### src/rtl/ser_pkg.sv
// ----------------------------------------------------------------------------
// ser_pkg
// Shared types and constants for the parallel-in/serial-out serializer.
//   ser_state_t        : FSM encoding of the serializer.
//   SER_DEFAULT_WIDTH  : default word width of the serializer and its counter.
// ----------------------------------------------------------------------------
package ser_pkg;

    typedef enum logic [1:0] {
        S_IDLE   = 2'd0,
        S_SHIFT  = 2'd1,
        S_PARITY = 2'd2
    } ser_state_t;

    localparam int SER_DEFAULT_WIDTH = 8;

endpackage : ser_pkg

### src/rtl/ser_bit_cnt.sv
// ----------------------------------------------------------------------------
// ser_bit_cnt
// Loadable down-counter with a zero flag. Counts the bits of a word still to
// be placed on the serial line after the one currently driven.
//
// Parameters:
//   WIDTH    : bits per word; counter is $clog2(WIDTH) bits wide.
// Ports:
//   clk      : system clock, rising edge.
//   rstn     : asynchronous active-low reset (count clears to 0).
//   load     : load load_val this cycle (has priority over dec).
//   load_val : value to load.
//   dec      : decrement by one; ignored when the count is already 0.
//   count    : current count.
//   zero     : count == 0.
// ----------------------------------------------------------------------------
module ser_bit_cnt
    import ser_pkg::*;
#(
    parameter  int WIDTH = SER_DEFAULT_WIDTH,
    localparam int CW    = (WIDTH > 1) ? $clog2(WIDTH) : 1
) (
    input  logic          clk,
    input  logic          rstn,
    input  logic          load,
    input  logic [CW-1:0] load_val,
    input  logic          dec,
    output logic [CW-1:0] count,
    output logic          zero
);

    logic [CW-1:0] count_reg;
    logic [CW-1:0] count_next;

    always_comb begin
        count_next = count_reg;
        if (load) begin
            count_next = load_val;
        end else if (dec && (count_reg != '0)) begin
            // Saturate at zero: the owning FSM leaves the shift state there.
            count_next = count_reg - 1'b1;
        end
    end

    always_ff @(posedge clk or negedge rstn) begin
        if (!rstn) begin
            count_reg <= '0;
        end else begin
            count_reg <= count_next;
        end
    end

    assign count = count_reg;
    assign zero  = (count_reg == '0);

endmodule : ser_bit_cnt

### src/rtl/piso_serializer.sv
// ----------------------------------------------------------------------------
// piso_serializer
// Accepts parallel words over a valid/ready handshake and shifts them out
// MSB-first, one bit per clock. Consecutive words form a gap-free stream;
// between words ser_out sits at IDLE_BIT.
//
// Optional feature (macro SER_PARITY_EN): each word is followed by one
// even-parity bit (XOR of the word); word_done and the back-to-back accept
// window then fall on the parity cycle instead of the LSB cycle.
//
// Parameters:
//   WIDTH      : bits per word (>= 2).
//   IDLE_BIT   : level driven on ser_out while no word is being shifted.
// Ports:
//   clk        : system clock, rising edge.
//   rstn       : asynchronous active-low reset.
//   data_in    : parallel word, sampled only on a handshake.
//   data_valid : upstream offers data_in.
//   data_ready : stage accepts a word on this edge (combinational).
//   ser_out    : serial bit (registered).
//   ser_active : ser_out carries a data or parity bit (registered).
//   word_done  : final bit of a word is on ser_out (registered).
// ----------------------------------------------------------------------------
module piso_serializer
    import ser_pkg::*;
#(
    parameter  int   WIDTH    = SER_DEFAULT_WIDTH,
    parameter  logic IDLE_BIT = 1'b0,
    localparam int   CW       = (WIDTH > 1) ? $clog2(WIDTH) : 1
) (
    input  logic             clk,
    input  logic             rstn,
    input  logic [WIDTH-1:0] data_in,
    input  logic             data_valid,
    output logic             data_ready,
    output logic             ser_out,
    output logic             ser_active,
    output logic             word_done
);

    ser_state_t       state_reg;
    ser_state_t       state_next;
    logic [WIDTH-1:0] shift_reg;
    logic [WIDTH-1:0] shift_next;
    logic             ser_out_reg;
    logic             ser_out_next;
    logic             ser_active_reg;
    logic             ser_active_next;
    logic             word_done_reg;
    logic             word_done_next;

    logic             cnt_load;
    logic             cnt_dec;
    logic [CW-1:0]    cnt_val;
    logic             cnt_zero;

    logic             last_bit;
    logic             accept;

    // ------------------------------------------------------------------
    // Bit counter: holds the number of word bits still to follow the one
    // currently on ser_out (WIDTH-1 while the MSB is out, 0 at the LSB).
    // ------------------------------------------------------------------
    ser_bit_cnt #(
        .WIDTH (WIDTH)
    ) u_bit_cnt (
        .clk      (clk),
        .rstn     (rstn),
        .load     (cnt_load),
        .load_val (CW'(WIDTH - 1)),
        .dec      (cnt_dec),
        .count    (cnt_val),
        .zero     (cnt_zero)
    );

`ifdef SER_PARITY_EN
    // Parity of the incoming word, built as a prefix XOR chain; the last
    // element is the even-parity bit latched at accept time.
    logic [WIDTH-1:0] par_chain;
    logic             parity_reg;
    logic             parity_next;

    assign par_chain[0] = data_in[0];
    for (genvar gi = 1; gi < WIDTH; gi++) begin : g_par_chain
        assign par_chain[gi] = par_chain[gi-1] ^ data_in[gi];
    end

    assign last_bit = (state_reg == S_PARITY);
`else
    assign last_bit = (state_reg == S_SHIFT) && cnt_zero;
`endif

    // Ready in idle or on the final bit of a frame; held low in reset.
    assign data_ready = rstn && ((state_reg == S_IDLE) || last_bit);
    assign accept     = data_valid && data_ready;

    // ------------------------------------------------------------------
    // Next-state and next-output logic. The registered outputs describe
    // what ser_out carries in the cycle after the edge, so every branch
    // computes the values for the *next* bit.
    // ------------------------------------------------------------------
    always_comb begin
        state_next      = state_reg;
        shift_next      = shift_reg;
        ser_out_next    = IDLE_BIT;
        ser_active_next = 1'b0;
        word_done_next  = 1'b0;
        cnt_load        = 1'b0;
        cnt_dec         = 1'b0;
`ifdef SER_PARITY_EN
        parity_next     = parity_reg;
`endif

        case (state_reg)
            S_IDLE: begin
                state_next = S_IDLE;
            end

            S_SHIFT: begin
                if (!cnt_zero) begin
                    state_next      = S_SHIFT;
                    ser_out_next    = shift_reg[WIDTH-1];
                    ser_active_next = 1'b1;
                    shift_next      = {shift_reg[WIDTH-2:0], 1'b0};
                    cnt_dec         = 1'b1;
`ifndef SER_PARITY_EN
                    // Count of 1 now means the LSB goes out next.
                    word_done_next  = (cnt_val == CW'(1));
`endif
                end else begin
`ifdef SER_PARITY_EN
                    state_next      = S_PARITY;
                    ser_out_next    = parity_reg;
                    ser_active_next = 1'b1;
                    word_done_next  = 1'b1;
`else
                    state_next      = S_IDLE;
`endif
                end
            end

            S_PARITY: begin
                state_next = S_IDLE;
            end

            default: begin
                state_next = S_IDLE;
            end
        endcase

        // A handshake can only happen in idle or on the last bit, so it
        // overrides whatever the frame would otherwise have done next.
        if (accept) begin
            state_next      = S_SHIFT;
            ser_out_next    = data_in[WIDTH-1];
            ser_active_next = 1'b1;
            word_done_next  = 1'b0;
            shift_next      = {data_in[WIDTH-2:0], 1'b0};
            cnt_load        = 1'b1;
            cnt_dec         = 1'b0;
`ifdef SER_PARITY_EN
            parity_next     = par_chain[WIDTH-1];
`endif
        end
    end

    always_ff @(posedge clk or negedge rstn) begin
        if (!rstn) begin
            state_reg      <= S_IDLE;
            shift_reg      <= '0;
            ser_out_reg    <= IDLE_BIT;
            ser_active_reg <= 1'b0;
            word_done_reg  <= 1'b0;
`ifdef SER_PARITY_EN
            parity_reg     <= 1'b0;
`endif
        end else begin
            state_reg      <= state_next;
            shift_reg      <= shift_next;
            ser_out_reg    <= ser_out_next;
            ser_active_reg <= ser_active_next;
            word_done_reg  <= word_done_next;
`ifdef SER_PARITY_EN
            parity_reg     <= parity_next;
`endif
        end
    end

    assign ser_out    = ser_out_reg;
    assign ser_active = ser_active_reg;
    assign word_done  = word_done_reg;

endmodule : piso_serializer

### config.mk
export PLATFORM = asap7
export DESIGN_NAME = piso_serializer
export DESIGN_NICKNAME = d
export VERILOG_FILES = /design/src/rtl/ser_pkg.sv /design/src/rtl/ser_bit_cnt.sv /design/src/rtl/piso_serializer.sv
export SDC_FILE = /design/constraint.sdc
export NUM_CORES = 1
export LEC_CHECK = 0
export ABC_AREA = 1
export BUFFER_PORTS_ARGS = -buffer_cell BUFx2_ASAP7_75t_R
export CORE_MARGIN = 2
export CORE_UTILIZATION = 59
export CORNER = TC
export DETAILED_ROUTE_END_ITERATION = 10
export PLACE_DENSITY = 0.86
export SYNTH_ARGS = -nofsm -noshare
export SYNTH_HDL_FRONTEND = slang
export SYNTH_SLANG_ARGS = --single-unit
export TNS_END_PERCENT = 10
### constraint.sdc
# times in ps, capacitances in fF
create_clock -name clk -period 585 [get_ports clk]
set_clock_uncertainty 10 [all_clocks]
set_input_delay 87.75 -clock clk [delete_from_list [all_inputs] [get_ports clk]]
set_output_delay 87.75 -clock clk [all_outputs]
set_load 2 [all_outputs]
==> results of run 1 <==
-- cell families after synthesis --
family | synth area share [%]
other | 0.3953
flip-flops | 44.53
buffers and inverters | 9.881
AND/OR/NAND/NOR | 36.36
AO/OA/AOI/OAI | 8.827
-- cell type report --
class | count | share of cell area (%)
Multi-Input combinational cell | 40 | 37.32
Sequential cell | 13 | 36.78
Timing Repair Buffer | 14 | 7.617
Tap cell | 30 | 6.529
Inverter | 15 | 5.332
Tie cell | 13 | 4.244
Clock buffer | 4 | 2.176
-- critical path, cell delays in order, from the launching register on --
cell and delay, ps:
DFFASRHQNx1 90, NAND3x2 35, AOI21x1 45, BUFx2 41
-- routing by layer --
| layer | up-vias | track usage [%] |
|---|---|---|
| M7 | - | 0 |
| M6 | 0 | 0 |
| M5 | 0 | 1.688 |
| M4 | 10 | 2.381 |
| M3 | 24 | 6.618 |
| M2 | 366 | 6.139 |
| M1 | 261 | - |
-- where the power goes --
group	total (mW)	internal [mW]	switching, mW
Combinational	0.0628	0.0245	0.0383
Clock	0.0154	0.00694	0.00842
Sequential	0.0501	0.0395	0.0107
-- how the worst max path moves through the flow --
stage | start | endpoint | slack, ps | cells past startpoint
floorplan | u_bit_cnt.count[2] | data_ready | 343 | 3
global placement | rstn | data_ready | 244 | 4
detailed placement | rstn | data_ready | 241 | 4
CTS | u_bit_cnt.count[0] | data_ready | 234 | 3
global route | u_bit_cnt.count[0] | data_ready | 228 | 3
finish | u_bit_cnt.count[0] | data_ready | 234 | 3
-- placed cells by master (no fill, tap or decap), types with 2 or more instances in the layout --
master / count
BUFx2: 18
NAND2x1: 14
DFFASRHQNx1: 13
TIEHIx1: 13
INVx1: 12
NAND3x1: 12
INVx2: 2
AOI21x1: 2
NOR2x1: 2
OAI22x1: 2
-- metrics by stage --
step	power, mW	utilization [%]	cells	setup slack [ps]	hold slack [ps]
5_1_grt	0.1327	77.55	129	227.7	36.17
2_1_floorplan	0.1077	-	84	343.3	43.91
3_5_place_dp	0.1138	75.87	125	240.5	49.40
6_report	0.1283	77.55	129	234.2	35.38
4_1_cts	0.1288	77.55	129	234.4	36.52
3_3_place_gp	0.1123	75.87	125	244.4	46.50
==> flow_summary.ini, run 1 <==
[outcome]
status = complete, no violations

[final_layout]
nNetsFinal = 111
synthToLayoutAreaGrowth_pct = 21.08
nFillCells = 80
postLayoutCellArea_um2 = 13.40
antenna_cells = 0
largest_reg_flops = 7
multi_input_area_um2 = 5.001
register_area_um2 = 4.928
drive_above_1_share_pct = 25.25

[routing]
highest-signal-layer = M5
via_count = 661
drc = 0
wl_m4_um = 19
drtPass1Iterations = 2
totalWireLength_um = 180
via_per_inst = 5.124
route.detailed.wl_per_inst_um = 1.395
drtAntennaViolNets = 0
wl_m2_um = 60
drt-initial-drc-count = 15
wl_m3_um = 92

[clock_tree]
ctsHoldBuffers = 0
path_clk_slew_ps = 24
clock_sinks = 13
clockBufferDepth = 2
worstSkewPairLatency_ps = 41
numCtsBuffers = 3
cts_setup_buffers = 0
ctsResizeCount = 0
clockRootBuffer = BUFx2
cts_max_level = 1
tritoncts = built

[sta]
final-hold-violation-count = 0
worstMarginPinSlew_ps = 106.9
setup_violations = 0
rsz0062_at_grt = false
slew_violations = 0
tns_ps = 0
fin_crit_ps = 350.8
fin_crit_sh_pct = 59.97
fmax_mhz = 2851
max_slew_margin_pct = 66.60

[floorplanning]
core_um2 = 17.28
fp-row-count = 15
io_pins = 15
die_x_um = 8.330
die_h_um = 8.330
die-area_um2 = 69.39
start_util_pct = 64.05

[synthesis]
ys.flop_type = DFFASRHQNx1
async_flop_share_pct = 100.0
ys_seq_area_share_pct = 44.53
synth_area_leader_cell = DFFASRHQNx1
ys_types = 20
synth_cells = 72
synthTopCellsByArea = DFFASRHQNx1 45%, NAND3x1 17%, NAND2x1 11%
yosysMostFrequentCell = NAND2x1
syn_avg_cell_area_um2 = 0.1537
synth_top_area_share_pct = 44.53
ys_seq_elements = 13
synth_commonest_cells = 14 x NAND2x1, 13 x DFFASRHQNx1, 12 x INVx1, 12 x NAND3x1
netlist_area_um2 = 11.07
yosys_warnings = 1

[power_and_ir_drop]
ir_worst_vdd_mv = 3.902
power.leakage_nw = 7.608
powerDensity_mw_per_mm2 = 9572

[setup_path]
critPathArrivalTime_ps = 253
reg2reg_to = u_bit_cnt.count[1]
crit_fanout = 8
end_kind = primary output
timing.rr.start = u_bit_cnt.count[0]
r2r_slack_ps = 338
criticalPathCategory = reg -> out
start_kind = flip-flop
reg2regPathDepth = 4
cp_data_required_time_ps = 487

[placement]
io_buffer_count = 14
dpl.hpwl_um = 145.7
placed_area_um2 = 13.11
place_congestion = 0.4914

[global_route]
grt_pass1_vias = 624
gr-total-overflow = 0
grt_start_max_net_pins = 16
grt_pass1_wl_um = 294
gr-usage-all-layers_pct = 3.416

[min_path]
hold_path.class = in -> async

[run]
max-cap-violations = 0
Power figures use the tool's default switching activity.
==> run 2: changes to the inputs <==
Settings changed: CORE_UTILIZATION 59 to 54, PLACE_DENSITY 0.86 to 0.8.
Clock period 585 ps to 342 ps, I/O delays scaled along.
==> run 2 against run 1 <==
Compared with the run above:
- sequential cell count stayed put
- combinational power is 70% higher
- count of clock-buffer cells in the layout stayed put
- critical path depth stayed put
- routed wire length is 0.56% lower
- design area is 1.1% higher
- worst setup slack worse by 210 ps
- global-route usage is 0.095 points higher
- critical endpoint unchanged
- largest cell class unchanged
- largest power group unchanged
==> flow_summary.ini, run 2 (synthesized netlist as in run 1, its figures left out) <==
[setup_path]
crit_fanout = 8
crit_chain = NAND3x2, AOI21x1, BUFx2
cpLargestDelayFamily = flip-flops
crit_buf_inv = 1
cp_slowest_stage_delay_ps = 90
start_kind = flip-flop
slowest_stage = DFFASRHQNx1
timing.rr.start = u_bit_cnt.count[0]
criticalPathCategory = reg -> out
cp_data_required_time_ps = 281
end_kind = primary output
critPathLaunch = u_bit_cnt.count[0]
critPathArrivalTime_ps = 253

[final_layout]
nFillCells = 112
synthToLayoutAreaGrowth_pct = 22.40
drive_above_1_share_pct = 26.00
multi_input_area_um2 = 5.001
register_area_um2 = 4.928
postLayoutCellArea_um2 = 13.54
mostFrequentLayoutCell = BUFx2
largest_reg_flops = 7
final_cell_mix = 18 x BUFx2, 14 x NAND2x1, 13 x DFFASRHQNx1, 13 x TIEHIx1
nNetsFinal = 112
antenna_cells = 0

[power_and_ir_drop]
power.leakage_nw = 7.710
p_seq_share_pct = 39.1
power.share.combinational_pct = 49.0
p_int_mw = 0.1214
powerDensity_mw_per_mm2 = 16180
p_total_mw = 0.2191
switchingPower_mw = 0.09766
ir_worst_vdd_mv = 5.411
swShare_pct = 44.57
clkPwrFrac_pct = 11.9

[floorplanning]
start_util_pct = 57.85
die-area_um2 = 72.69
io_pins = 15
die_h_um = 8.526
die_x_um = 8.526
core_um2 = 19.13
fp-row-count = 16

[placement]
place_congestion = 0.4810
io_buffer_count = 14
dpl.hpwl_um = 148.5
placed_area_um2 = 13.25

[routing]
drtAntennaViolNets = 0
drt-initial-drc-count = 12
wl_m2_um = 62
drtPass1Iterations = 2
route.detailed.wl_per_inst_um = 1.356
wl_m4_um = 15
via_count = 654
totalWireLength_um = 179
drc = 0
via_per_inst = 4.955
wl_m3_um = 87

[clock_tree]
clockBufferDepth = 2
clock_sinks = 13
cts_setup_buffers = 0
cts_max_level = 1
ctsHoldBuffers = 0
ctsResizeCount = 0
worstSkewPairLatency_ps = 42
numCtsBuffers = 3
clockRootBuffer = BUFx2
tritoncts = built
path_clk_slew_ps = 24

[sta]
max_slew_margin_pct = 66.92
worstMarginPinSlew_ps = 105.9
fin_crit_ps = 313.9
setup_violations = 0
rsz0062_at_grt = false
fmax_mhz = 3186
slew_violations = 0
final-hold-violation-count = 0
fin_crit_sh_pct = 91.78
tns_ps = 0

[global_route]
gr-usage-all-layers_pct = 3.510
grt_start_max_net_pins = 15
grt_pass1_wl_um = 302
grt_pass1_vias = 655
gr-total-overflow = 0

[outcome]
status = complete, no violations

[min_path]
hold_path.class = in -> async

[run]
max-cap-violations = 0
-- run 2: path summary, 6_finish.rpt --
kind,end,slack (ps),depth (start not counted)
worst max-delay path,data_ready,28,3
worst min-delay path,shift_reg[6],10,2
worst max register to register,u_bit_cnt.count[1],94,4
worst min register to register,ser_out,46,1
max in group asynchronous,u_bit_cnt.count[2],294,2
min in group clk,ser_out,14,3
-- run 2: metal layers --
layer	part of all wire, %	vias up	GRT usage (%)
M3	49	31	7.007
M2	35	346	6.031
M4	8.4	14	1.921
M7	0	-	0
M5	7.3	0	2.301
M1	-	263	-
M6	0	0	0
-- run 2: worst reg2reg max path, stage delays in order (launching register included) --
cell and delay, ps:
DFFASRHQNx1 89, NAND3x2 22, AOI21x1 56, NAND2x2 30, NAND2x1 21
-- run 2: final cells by class --
| cell class | instances | area share [%] |
|---|---|---|
| inverters | 15 | 5.274 |
| tie cells | 13 | 4.198 |
| well taps | 32 | 6.889 |
| clock buffers | 4 | 2.153 |
| multi-input cells | 40 | 36.92 |
| flip-flops and latches | 13 | 36.38 |
| repair buffers | 15 | 8.181 |
-- run 2: metrics by stage --
step / setup slack (ps) / std cells / utilization [%] / hold slack, ps
floorplan: 126.3 / 84 / - / 20.14
global placement: 80.70 / 128 / 69.28 / 45.77
detailed placement: 77.89 / 128 / 69.28 / 47.68
CTS: 26.49 / 132 / 70.81 / 8.997
global route: 15.94 / 132 / 70.81 / 6.924
finish: 28.12 / 132 / 70.81 / 9.714
-- run 2: power groups by stage --
stage / registers [mW] / clock network (mW) / logic [mW]
6_report: 0.0856 / 0.0262 / 0.107
5_1_grt: 0.0871 / 0.0292 / 0.113
4_1_cts: 0.0857 / 0.0269 / 0.109
3_5_place_dp: 0.0870 / 0 / 0.108
3_3_place_gp: 0.0860 / 0 / 0.106
2_1_floorplan: 0.0814 / 0 / 0.103
